File: config.mk
export PLATFORM = ihp-sg13g2
export DESIGN_NAME = arith_unwind
export DESIGN_NICKNAME = d
export VERILOG_FILES = /design/src/rtl/arith_unwind_pkg.sv /design/src/rtl/arith_unwind_step.sv /design/src/rtl/arith_unwind.sv
export SDC_FILE = /design/constraint.sdc
export NUM_CORES = 1
export LEC_CHECK = 0
export BUFFER_PORTS_ARGS = -buffer_cell sg13g2_buf_2
export CAP_MARGIN = 20
export CORE_ASPECT_RATIO = 1.25
export CORE_MARGIN = 22
export CORE_UTILIZATION = 59
export DETAILED_ROUTE_END_ITERATION = 16
export PLACE_DENSITY = 0.87
export RECOVER_POWER = 100
export SLEW_MARGIN = 20
export SYNTH_ARGS = -nofsm -noshare
export SYNTH_HDL_FRONTEND = slang
export SYNTH_SLANG_ARGS = --single-unit
File: constraint.sdc
create_clock -name clk -period 2.8 [get_ports clk]
set_input_delay 0.28 -clock clk [delete_from_list [all_inputs] [get_ports clk]]
set_output_delay 0.28 -clock clk [all_outputs]
set_load 0.03 [all_outputs]
File: src/rtl/arith_unwind_pkg.sv
// Shared types and constants for the x/y accumulation loop
// and its reverse stepper (state enum, datapath defaults, origin).
package arith_unwind_pkg;

  localparam int WIDTH_DEF = 15;
  localparam int YMAX_DEF  = 200;

  // Origin of the forward accumulator; shared with it.
  localparam int X_INIT = 1;
  localparam int Y_INIT = 0;

  typedef enum logic [1:0] {
    IDLE,
    RUN,
    DONE
  } state_t;

endpackage

File: src/rtl/arith_unwind_step.sv
// One backward step of the accumulation loop (combinational).
// in: x, y   out: x_next, y_next, at_origin, underflow
module arith_unwind_step
  import arith_unwind_pkg::*;
#(
  parameter int WIDTH = WIDTH_DEF
) (
  input  logic [WIDTH-1:0] x,
  input  logic [WIDTH-1:0] y,
  output logic [WIDTH-1:0] x_next,
  output logic [WIDTH-1:0] y_next,
  output logic             at_origin,
  output logic             underflow
);

  logic [WIDTH-1:0] d;

  // Forward step added the old y (now y-1) to x.
  assign d         = y - WIDTH'(1);
  assign x_next    = x - d;
  assign y_next    = d;
  assign at_origin = (x == WIDTH'(X_INIT))
                   && (y == WIDTH'(Y_INIT));
  // Only meaningful when y != 0; d is then borrow-free.
  assign underflow = (y != WIDTH'(Y_INIT)) && (x < d);

endmodule

File: src/rtl/arith_unwind.sv
// Reverse stepper: unwinds a captured (x, y) back to the origin.
// in: clk, rst, load, x_in, y_in, selector
// out: x, y, busy, done, ok, err_range, err_underflow
module arith_unwind
  import arith_unwind_pkg::*;
#(
  parameter int WIDTH = WIDTH_DEF,
  parameter int YMAX  = YMAX_DEF
) (
  input  logic             clk,
  input  logic             rst,
  input  logic             load,
  input  logic [WIDTH-1:0] x_in,
  input  logic [WIDTH-1:0] y_in,
  input  logic             selector,
  output logic [WIDTH-1:0] x,
  output logic [WIDTH-1:0] y,
  output logic             busy,
  output logic             done,
  output logic             ok,
  output logic             err_range,
  output logic             err_underflow
);

  localparam logic [WIDTH-1:0] YMAX_W = WIDTH'(YMAX);

  state_t state;
  state_t nxt;

  logic [WIDTH-1:0] x_r;
  logic [WIDTH-1:0] y_r;
  logic             ok_r;
  logic             erng_r;
  logic             eund_r;

  logic [WIDTH-1:0] x_nxt;
  logic [WIDTH-1:0] y_nxt;
  logic             at_origin;
  logic             uflow;

  logic y_zero;
  logic range_bad;
  logic accept;
  logic stepping;

  arith_unwind_step #(
    .WIDTH(WIDTH)
  ) u_step (
    .x        (x_r),
    .y        (y_r),
    .x_next   (x_nxt),
    .y_next   (y_nxt),
    .at_origin(at_origin),
    .underflow(uflow)
  );

  assign y_zero    = (y_r == WIDTH'(Y_INIT));
  assign range_bad = (y_in > YMAX_W);
  assign accept    = load && (state != RUN);
  assign stepping  = (state == RUN) && selector;

  always_ff @(posedge clk or negedge rst) begin
    if (!rst) state <= IDLE;
    else      state <= nxt;
  end

  always_comb begin
    nxt = state;
    unique case (state)
      IDLE,
      DONE: begin
        if (load) nxt = range_bad ? DONE : RUN;
      end
      RUN: begin
        if (selector && (y_zero || uflow))
          nxt = DONE;
      end
      default: nxt = IDLE;
    endcase
  end

  always_ff @(posedge clk or negedge rst) begin
    if (!rst) begin
      x_r    <= WIDTH'(X_INIT);
      y_r    <= WIDTH'(Y_INIT);
      ok_r   <= 1'b0;
      erng_r <= 1'b0;
      eund_r <= 1'b0;
    end else if (accept) begin
      x_r    <= x_in;
      y_r    <= y_in;
      ok_r   <= 1'b0;
      erng_r <= range_bad;
      eund_r <= 1'b0;
    end else if (stepping) begin
      if (y_zero) begin
        ok_r <= at_origin;
      end else if (uflow) begin
        // Keep the pre-step pair for inspection.
        eund_r <= 1'b1;
      end else begin
        x_r <= x_nxt;
        y_r <= y_nxt;
      end
    end
  end

  always_comb begin
    busy          = (state == RUN);
    done          = (state == DONE);
    ok            = done && ok_r;
    err_range     = done && erng_r;
    err_underflow = done && eund_r;
    x             = x_r;
    y             = y_r;
  end

endmodule

==> results of run 1 <==
synth_stat cells, types with 7 or more instances:
| cell type | number | area share |
|---|---|---|
| a21oi_1 | 32 | 0.046 |
| a21o_1 | 11 | 0.022 |
| nor3_2 | 8 | 0.021 |
| nand3_1 | 25 | 0.036 |
| buf_4 | 7 | 0.016 |
| xnor2_1 | 31 | 0.071 |
| o21ai_1 | 50 | 0.072 |
| inv_1 | 22 | 0.019 |
| a221oi_1 | 17 | 0.039 |
| nand2b_1 | 9 | 0.013 |
| dfrbpq_1 | 35 | 0.27 |
| nor3_1 | 15 | 0.022 |
| buf_2 | 10 | 0.014 |
| a22oi_1 | 13 | 0.022 |
| and2_1 | 10 | 0.014 |
| nor4_1 | 8 | 0.014 |
| nand2_1 | 53 | 0.061 |
| buf_1 | 31 | 0.036 |
| nor2_1 | 58 | 0.067 |
| nor2b_1 | 13 | 0.019 |
| nand4_1 | 18 | 0.031 |
cells by family after synthesis:
group           share of synthesized area
compound gates                      0.201
flops                               0.271
buf+inv                            0.0925
mux                               0.00861
simple gates                        0.346
xor+xnor                           0.0804
report_power, final:
part | switching [W] | internal (W)
Sequential | 0.0000478 | 0.000714
Clock | 0.000128 | 0.000123
Combinational | 0.000295 | 0.000174
through the flow:
| stage | instance area (µm²) | worst slack (ps) |
|---|---|---|
| floorplan | 6320 | 594 |
| global placement | 6790 | 219 |
| detailed placement | 6790 | 88.6 |
| CTS | 6950 | 71.5 |
| global route | 6870 | 12.8 |
| finish | 6870 | 194 |
worst max-delay path by stage:
| stage | startpoint | endpoint | cells past startpoint |
|---|---|---|---|
| 2_1_floorplan | y[1] | x[11] | 17 |
| 3_3_place_gp | y[2] | x[0] | 13 |
| 3_5_place_dp | y[2] | x[0] | 13 |
| 4_1_cts | y[2] | x[0] | 13 |
| 5_1_grt | y[1] | y[2] | 13 |
| 6_report | y[4] | y[2] | 11 |
flip-flops by register name (all words and copies together), names as in the netlist:
name,flops
state,2
y,15
x,15
ok_r,1
erng_r,1
eund_r,1
per-layer routing:
metal   up-vias  track usage  wire (µm)
Metal5        -            0          0
Metal2     1800        0.259       8030
Metal4        0       0.0112       1180
Metal1     1954            -          -
Metal3      205        0.124       5770
cell type report:
cell class / instances / share of cell area
Clock buffer: 9 / 0.0190
Clock inverter: 5 / 0.00396
Inverter: 22 / 0.0174
Multi-Input combinational cell: 404 / 0.581
Sequential cell: 35 / 0.249
Timing Repair Buffer: 114 / 0.129
what timing repair did:
action                     CTS  global route
setup endpoints to repair    0            21
hold endpoints to repair     0             0
gates resized for setup      0             0
hold buffers                 0             0
setup buffers                0             2
tightest hold or removal path, stage by stage:
cell,delay [ps]
buf_2,60
nand2_1,30
o21ai_1,40
==> results by group, run 1 <==
Cells and area
  • NumNets Final: 620
  • Diodes inserted: 0
  • Register area: 1710 µm²
  • Share of cells above drive strength 1: 0.0900
  • Non-Filler Instances: 589
  • Synth-to-Final Area Change: 8.76%
  • Final Core Density: 0.658
  • Most frequent cells in the layout: buf_1 (82), nor2_1 (61), nand2_1 (53)
  • Most common cell after layout, fill and taps aside: buf_1
  • Area occupied by multi-input gates: roughly 4000 µm²
  • Fillers: 579

Timing
  • Fin Setup TNS: 0 ps
  • Slew headroom: 0.863
  • Tcrit/Tclk final: 0.931
  • Max-fanout violation count: 0
  • Fmax: ~0.38 GHz
  • Skew final: 9.49 ps
  • Worst slew pin tran: 344 ps
  • Post-layout min period: 2610 ps
  • Final Max Tran Viols: 0
  • Final hold violation count: 0
  • WHS: 215 ps
  • Final Setup Violations: 0
  • RSZ-0062 raised after global routing: no

Yosys
  • Syn_area_per_cell: 12.4 µm²
  • Synthesized instance count: 511
  • Yosys Warn Count: 1
  • Flops & latches, synth: 35
  • Syn nets: 545
  • Post-synthesis sequential area ratio: 0.271
  • Commonest register cell after synthesis: dfrbpq_1
  • Synthesized area: approximately 6300 µm²
  • Netlist cell types: 34

Floorplan
  • Die area: 21800 µm²
  • Die Span X: 137 µm
  • I/O Pins: 69
  • Number of well taps: 0
  • Initial core utilization: 0.605
  • Die Y: 160 µm
  • Area of the core: 10500 µm²
  • Row count: 30

Status
  • Outcome: finished clean

Clock network
  • CTS tree: built
  • Root Driver: buf_4
  • Clock Latency Late Sink: ~230 ps
  • Num CTS Buffers: 9
  • Htree depth: 3
  • Clock Tree Buf Depth: 2
  • Clock-pin slew on the worst setup and hold paths: approximately 40 ps
  • CTS sink cnt: 35

Placed design
  • GPL Wtd Cong: 0.534
  • Post-detail-place hpwl: 12400 µm
  • Placed Instances: 573
  • PortBufs: 68

Critical path
  • RR Endpoint: y[2]
  • Buffer and inverter count on the worst path: 1
  • Critical Path RT: 2910 ps
  • Crit Path Category: reg2reg
  • CP most frequent cell: a221oi_1
  • R2r setup slk: 190 ps
  • Reg-to-reg critical path startpoint: y[4]
  • Worst Path Max Fanout: 8
  • CP max-delay cell: a221oi_1
  • Family with the most delay on the worst path: simple AND/OR/NAND/NOR gates
  • Type of origin of the critical path: flip-flop
  • Worst setup EP type: flip-flop
  • CP arrival: around 2700 ps
  • CP cell instances: or4_1 > nor4_2 > nand2_2 > a221oi_1 > and3_2 > a221oi_1 > or2_1 > buf_1 > nor3_1 > xnor2_1 > o21ai_1
  • R2R cell count: 11
  • Max incr delay on CP: 350 ps

Detailed routing
  • Mean number of vias per cell: 6.72
  • Via Count: about 4000
  • DRT antenna net count: 0
  • 1st-iter DRT viols: around 400
  • TritonRoute pass-1 iters: 5
  • WL/cell: 25.4 µm
  • Routed WL: 15000 µm
  • # DRC: 0

Pwr
  • Peak VDD IR: 3880 µV
  • Pwr Density: 216 nW/µm²
  • Cell leakage power: 250 nW
  • Power, Total: 0.00148 W

Global route
  • Pin count of the biggest net entering global routing: 9
  • Initial antenna violation count: 0
  • First-pass GRT wire length: 23400 µm
  • GR Overflow Total: 0
  • Number of global-route vias before repair: 3658
  • Overall routing resource usage: 0.0946

Hold path
  • Tightest Hold Check Type: in2reg
  • Hold path cells: 3
  • Hold Path Sink: x[4]
  • Hold_sp: x_in[4]

Run
  • Max_cap viols: 0
(Power assumes the default switching activity.)
==> inputs of run 2 (changes only) <==
BUFFER_PORTS_ARGS = unset   (was -buffer_cell sg13g2_buf_2)
CORE_UTILIZATION = 65   (was 59)
DONT_BUFFER_PORTS = 1   (was unset)
PLACE_DENSITY = 0.86   (was 0.87)
==> results by group, run 2 (synthesized netlist as in run 1, its figures left out) <==
Critical path
  • CP cell instances: buf_2 > or3_1 > nor3_2 > xnor2_1 > a21oi_1 > nand3_1 > nand4_1 > buf_1 > a22oi_1 > nand3b_1 > nand4_1 > xor2_1 > a221oi_1 (was or4_1 > nor4_2 > nand2_2 > a221oi_1 > and3_2 > a221oi_1 > or2_1 > buf_1 > nor3_1 > xnor2_1 > o21ai_1)
  • R2r setup slk: 170 ps (was 190 ps)
  • CP most frequent cell: nand4_1 (was a221oi_1)
  • Max incr delay on CP: 320 ps (was 350 ps)
  • CP max-delay cell: a22oi_1 (was a221oi_1)
  • R2R cell count: 13 (was 11)
  • RR Endpoint: x[14] (was y[2])
  • Type of origin of the critical path: flip-flop (unchanged)
  • Reg-to-reg critical path startpoint: y[1] (was y[4])
  • Worst Path Max Fanout: 7 (was 8)
  • Worst setup EP type: flip-flop (unchanged)
  • Crit Path Category: reg2reg (unchanged)
  • CP arrival: 2720 ps (was 2710 ps)
  • Critical Path RT: 2890 ps (was 2910 ps)

Detailed routing
  • DRT antenna net count: 0 (unchanged)
  • 1st-iter DRT viols: 388 (was 402)
  • WL/cell: 28.3 µm (was 25.4 µm)
  • Routed WL: 14700 µm (was 15000 µm)
  • Mean number of vias per cell: 7.33 (was 6.72)
  • # DRC: 0 (unchanged)
  • TritonRoute pass-1 iters: 7 (was 5)
  • Via Count: 3814 (was 3959)

Global route
  • Number of global-route vias before repair: 3375 (was 3658)
  • Overall routing resource usage: 0.0989 (was 0.0946)
  • Pin count of the biggest net entering global routing: 36 (was 9)
  • GR Overflow Total: 0 (unchanged)
  • Initial antenna violation count: 0 (unchanged)
  • First-pass GRT wire length: 22900 µm (was 23400 µm)

Clock network
  • Clock Latency Late Sink: 230 ps (about the same)
  • Htree depth: 3 (unchanged)
  • Num CTS Buffers: 9 (unchanged)
  • CTS sink cnt: 35 (unchanged)
  • Setup repair bufs after CTS: 0 (unchanged)
  • Cts repair resizes: 0 (unchanged)
  • Count of hold-fix buffers inserted at cts: 0 (unchanged)
  • Clock Tree Buf Depth: 2 (unchanged)
  • Clock-pin slew on the worst setup and hold paths: 50 ps (was 40 ps)
  • CTS tree: built (unchanged)
  • Root Driver: buf_4 (unchanged)

Floorplan
  • Die area: 20400 µm² (was 21800 µm²)
  • Die Span X: 132 µm (was 137 µm)
  • Die Y: 154 µm (was 160 µm)
  • Number of well taps: 0 (unchanged)
  • I/O Pins: 69 (unchanged)
  • Area of the core: 9300 µm² (was 10500 µm²)
  • Initial core utilization: 0.680 (was 0.605)
  • Row count: 28 (was 30)

Placed design
  • GPL Wtd Cong: 0.543 (was 0.534)
  • Post-detail-place hpwl: 11800 µm (was 12400 µm)
  • PortBufs: 0 (was 68)

Timing
  • Final Setup Violations: 0 (unchanged)
  • Final Max Tran Viols: 0 (unchanged)
  • Fin Setup TNS: 0 ps (unchanged)
  • Tcrit/Tclk final: 0.939 (was 0.931)
  • Slew headroom: 0.852 (was 0.863)
  • Skew final: 7.82 ps (was 9.49 ps)
  • Post-layout min period: 2630 ps (was 2610 ps)
  • Fmax: 0.381 GHz (was 0.384 GHz)
  • Max-fanout violation count: 0 (unchanged)
  • Final hold violation count: 0 (unchanged)
  • RSZ-0062 raised after global routing: no (unchanged)
  • Worst slew pin tran: 372 ps (was 344 ps)

Status
  • Outcome: finished clean (unchanged)

Cells and area
  • Most common cell after layout, fill and taps aside: nor2_1 (was buf_1)
  • Final Core Density: 0.681 (was 0.658)
  • Diodes inserted: 0 (unchanged)
  • Area occupied by multi-input gates: 4010 µm² (was 4000 µm²)
  • Synth-to-Final Area Change: 0.172% (was 8.76%)
  • Share of cells above drive strength 1: 0.0500 (was 0.0900)
  • Most frequent cells in the layout: nor2_1 (60), nand2_1 (53), o21ai_1 (50) (was buf_1 (82), nor2_1 (61), nand2_1 (53))
  • Register area: 1710 µm² (unchanged)
  • Fillers: 518 (was 579)
  • NumNets Final: 551 (was 620)

Pwr
  • Switching part of the total power: 0.320 (was 0.318)
  • Cell leakage power: 205 nW (was 250 nW)
  • Sequential power share: 0.539 (was 0.514)
  • Peak VDD IR: 1960 µV (was 3880 µV)
  • Gate power share: 0.283 (was 0.317)
  • Internal Dissipation: 0.000988 W (was 0.00101 W)
  • Power, Total: 0.00145 W (was 0.00148 W)
  • Clock Power Share: 0.178 (was 0.169)
  • NetSw: 0.000465 W (was 0.000470 W)
  • Pwr Density: 230 nW/µm² (was 216 nW/µm²)

Hold path
  • Tightest Hold Check Type: in2async (was in2reg)

Run
  • Max_cap viols: 0 (unchanged)
## run 2: routing by layer
layer | global-route usage | wire, µm | up-vias
Metal1 | - | - | 1817
Metal2 | 0.276 | 7480 | 1730
Metal3 | 0.136 | 5860 | 258
Metal4 | 0.00183 | 1330 | 9
Metal5 | 0 | 31 | -
## run 2: worst max path at each step
| stage | slack (ps) | end | start | cells past startpoint |
|---|---|---|---|---|
| after floorplan | 590 | x[11] | y[1] | 17 |
| after global placement | 300 | x[14] | y[1] | 13 |
| after detailed placement | 230 | x[14] | y[1] | 13 |
| after CTS | 200 | x[14] | y[1] | 13 |
| after global routing | 7 | x[14] | y[1] | 13 |
| final | 170 | x[14] | y[1] | 13 |
## run 2: final cells by class
cell class / instances / share of cell area
Multi-Input combinational cell: 404 / 0.633
Clock buffer: 9 / 0.0206
Inverter: 22 / 0.0189
Timing Repair Buffer: 45 / 0.0525
Clock inverter: 5 / 0.00430
Sequential cell: 35 / 0.271
## run 2: worst max-delay path: cells and delay by family (launching register included)
| family | cells | cell delay (ps) |
|---|---|---|
| AO/OA/AOI/OAI | 3 | 580 |
| XOR/XNOR | 2 | 330 |
| flip-flops | 1 | 240 |
| buffers and inverters | 2 | 350 |
| AND/OR/NAND/NOR | 6 | 970 |
## run 2: through the flow
stage          hold slack, ps  std cells  cell area (µm²)  setup slack (ps)
2_1_floorplan             266        511             6320               594
3_5_place_dp              295        506             6190               232
6_report                  135        520             6330               172
5_1_grt                   113        520             6330              6.57
3_3_place_gp              288        506             6190               302
4_1_cts                   126        520             6350               205
## run 2: power groups by stage
stage	combinational, W	sequential, W	clock [W]
3_3_place_gp	0.000387	0.000789	0
6_report	0.000411	0.000784	0.000259
5_1_grt	0.000451	0.000789	0.000281
2_1_floorplan	0.000343	0.000772	0
3_5_place_dp	0.000402	0.000791	0
4_1_cts	0.000404	0.000784	0.000262
==> inputs of run 3 (changes only) <==
CORE_ASPECT_RATIO = 0.6   (was 1.25)
PLACE_DENSITY = 0.82   (was 0.86)
==> results by group, run 3 (synthesized netlist as in run 1, its figures left out) <==
Status
  • Outcome: finished clean (unchanged)

Detailed routing
  • Via Count: 3710 (was 3814)
  • DRT antenna net count: 0 (unchanged)
  • TritonRoute pass-1 iters: 5 (was 7)
  • Routed WL: 15000 µm (was 14700 µm)
  • 1st-iter DRT viols: 297 (was 388)
  • WL/cell: 28.7 µm (was 28.3 µm)
  • Mean number of vias per cell: 7.12 (was 7.33)
  • # DRC: 0 (unchanged)

Global route
  • GR Overflow Total: 0 (unchanged)
  • First-pass GRT wire length: 23000 µm (was 22900 µm)
  • Overall routing resource usage: 0.0995 (was 0.0989)
  • Number of global-route vias before repair: 3592 (was 3375)
  • Pin count of the biggest net entering global routing: 36 (unchanged)
  • Initial antenna violation count: 0 (unchanged)

Cells and area
  • Non-Filler Instances: 521 (was 520)
  • Share of cells above drive strength 1: 0.0422 (was 0.0500)
  • Synth-to-Final Area Change: 0.316% (was 0.172%)
  • Most common cell after layout, fill and taps aside: nor2_1 (unchanged)
  • Final Core Density: 0.659 (was 0.681)
  • Diodes inserted: 0 (unchanged)
  • NumNets Final: 552 (was 551)
  • Most frequent cells in the layout: nor2_1 (61), nand2_1 (53), o21ai_1 (50) (was nor2_1 (60), nand2_1 (53), o21ai_1 (50))
  • Fillers: 520 (was 518)

Critical path
  • Type of origin of the critical path: flip-flop (unchanged)
  • CP max-delay cell: a221oi_1 (was a22oi_1)
  • Worst setup EP type: flip-flop (unchanged)
  • Family with the most delay on the worst path: simple AND/OR/NAND/NOR gates (unchanged)
  • RR Endpoint: y[13] (was x[14])
  • R2R cell count: 14 (was 13)
  • Max incr delay on CP: 310 ps (was 320 ps)
  • Worst Path Max Fanout: 6 (was 7)
  • Crit Path Category: reg2reg (unchanged)
  • R2r setup slk: 200 ps (was 170 ps)
  • CP cell instances: buf_1 > nor2b_1 > a21o_1 > a22oi_1 > buf_1 > o21ai_1 > nand4_1 > nand4_1 > a221oi_1 > or2_1 > buf_1 > nor2_1 > xnor2_1 > o21ai_1 (was buf_2 > or3_1 > nor3_2 > xnor2_1 > a21oi_1 > nand3_1 > nand4_1 > buf_1 > a22oi_1 > nand3b_1 > nand4_1 > xor2_1 > a221oi_1)
  • Buffer and inverter count on the worst path: 3 (was 2)
  • Critical Path RT: 2910 ps (was 2890 ps)
  • CP arrival: 2710 ps (was 2720 ps)
  • Reg-to-reg critical path startpoint: y[0] (was y[1])
  • CP most frequent cell: buf_1 (was nand4_1)

Timing
  • Worst slew pin tran: 373 ps (was 372 ps)
  • Fmax: 0.384 GHz (was 0.381 GHz)
  • Post-layout min period: 2600 ps (was 2630 ps)
  • Final hold violation count: 0 (unchanged)
  • Skew final: 12.7 ps (was 7.82 ps)
  • Final Max Tran Viols: 0 (unchanged)
  • Tcrit/Tclk final: 0.930 (was 0.939)
  • Max-fanout violation count: 0 (unchanged)
  • Fin Setup TNS: 0 ps (unchanged)
  • RSZ-0062 raised after global routing: no (unchanged)
  • Slew headroom: 0.851 (was 0.852)
  • Final Setup Violations: 0 (unchanged)

Hold path
  • Tightest Hold Check Type: in2reg (was in2async)
  • Hold_sp: x_in[4]
  • Hold Path Sink: x[4]
  • Hold path cells: 2

Pwr
  • Sequential power share: 0.539 (about the same)
  • Cell leakage power: 230 nW (was 205 nW)
  • Switching part of the total power: 0.322 (was 0.320)
  • Clock Power Share: 0.178 (about the same)
  • NetSw: 0.000470 W (was 0.000465 W)
  • Gate power share: 0.283 (about the same)
  • Internal Dissipation: 0.000990 W (was 0.000988 W)
  • Peak VDD IR: 1790 µV (was 1960 µV)
  • Pwr Density: 230 nW/µm² (about the same)
  • Power, Total: 0.00146 W (was 0.00145 W)

Clock network
  • CTS tree: built (unchanged)
  • Root Driver: buf_4 (unchanged)
  • Htree depth: 3 (unchanged)
  • Clock Latency Late Sink: 240 ps (was 230 ps)
  • Setup repair bufs after CTS: 0 (unchanged)
  • Clock Tree Buf Depth: 2 (unchanged)
  • Clock-pin slew on the worst setup and hold paths: 50 ps (about the same)
  • Cts repair resizes: 0 (unchanged)
  • CTS sink cnt: 35 (unchanged)
  • Num CTS Buffers: 9 (unchanged)
  • Count of hold-fix buffers inserted at cts: 0 (unchanged)

Placed design
  • Placed Instances: 504 (was 506)
  • Post-detail-place hpwl: 12000 µm (was 11800 µm)
  • GPL Wtd Cong: 0.581 (was 0.543)
  • PortBufs: 0 (unchanged)

Floorplan
  • Die Span X: 171 µm (was 132 µm)
  • I/O Pins: 69 (unchanged)
  • Die area: 20600 µm² (was 20400 µm²)
  • Number of well taps: 0 (unchanged)
  • Row count: 20 (was 28)
  • Die Y: 120 µm (was 154 µm)
  • Area of the core: 9620 µm² (was 9300 µm²)
  • Initial core utilization: 0.657 (was 0.680)

Run
  • Max_cap viols: 0 (unchanged)
-- run 3: cell types whose count changed in the layout (fill, tap and decap cells not counted) --
cell and delta:
buf_8 +1, nor2_1 +1, and3_1 +1, and3_2 -1, buf_1 +2, nor3_2 -1
nor3_1 +1, nor2_2 -1, buf_2 -2
-- run 3: power groups by stage --
stage                     Sequential (W)  Clock, W  Combinational (W)
after CTS                       0.000786  0.000263           0.000400
final                           0.000786  0.000260           0.000414
after detailed placement        0.000793         0           0.000398
after global placement          0.000793         0           0.000385
after global routing            0.000792  0.000283           0.000452
after floorplan                 0.000772         0           0.000343
-- run 3: how the worst max path moves through the flow --
stage,startpoint,to,slack (ps),cells past startpoint
after global routing,y[0],x[11],7,14
after CTS,y[0],x[11],210,14
final,y[0],y[13],200,14
after global placement,y[1],x[13],400,12
after detailed placement,y[0],x[14],240,13
after floorplan,y[1],x[11],590,17
-- run 3: per-layer routing --
metal / global-route usage / wire length [µm] / vias to the layer above
Metal1: - / - / 1814
Metal2: 0.222 / 6370 / 1692
Metal3: 0.180 / 7640 / 183
Metal4: 0.00138 / 856 / 21
Metal5: 0 / 97 / -
-- run 3: cell type report --
class / count / area [µm²] / share of cell area
clock buffers: 9 / 131 / 0.0206
clock inverters: 5 / 27.2 / 0.00429
inverters: 22 / 120 / 0.0189
multi-input cells: 404 / 4000 / 0.630
flip-flops and latches: 35 / 1710 / 0.270
repair buffers: 46 / 352 / 0.0555
-- run 3: metrics by stage --
stage	setup WS [ps]	hold WS, ps	area, µm²
floorplan	594	266	6320
finish	195	131	6340
global placement	402	292	6190
detailed placement	239	306	6190
global route	7.40	112	6340
CTS	214	126	6340
-- run 3: worst register-to-register path, delay by kind of cell, from the launching register on --
family,cells,stage delay [ps]
buffers and inverters,3,580
DFF,1,240
AOI/OAI and AO/OA,5,770
and+or+nand+nor,5,780
xor gates and xnor gates,1,110
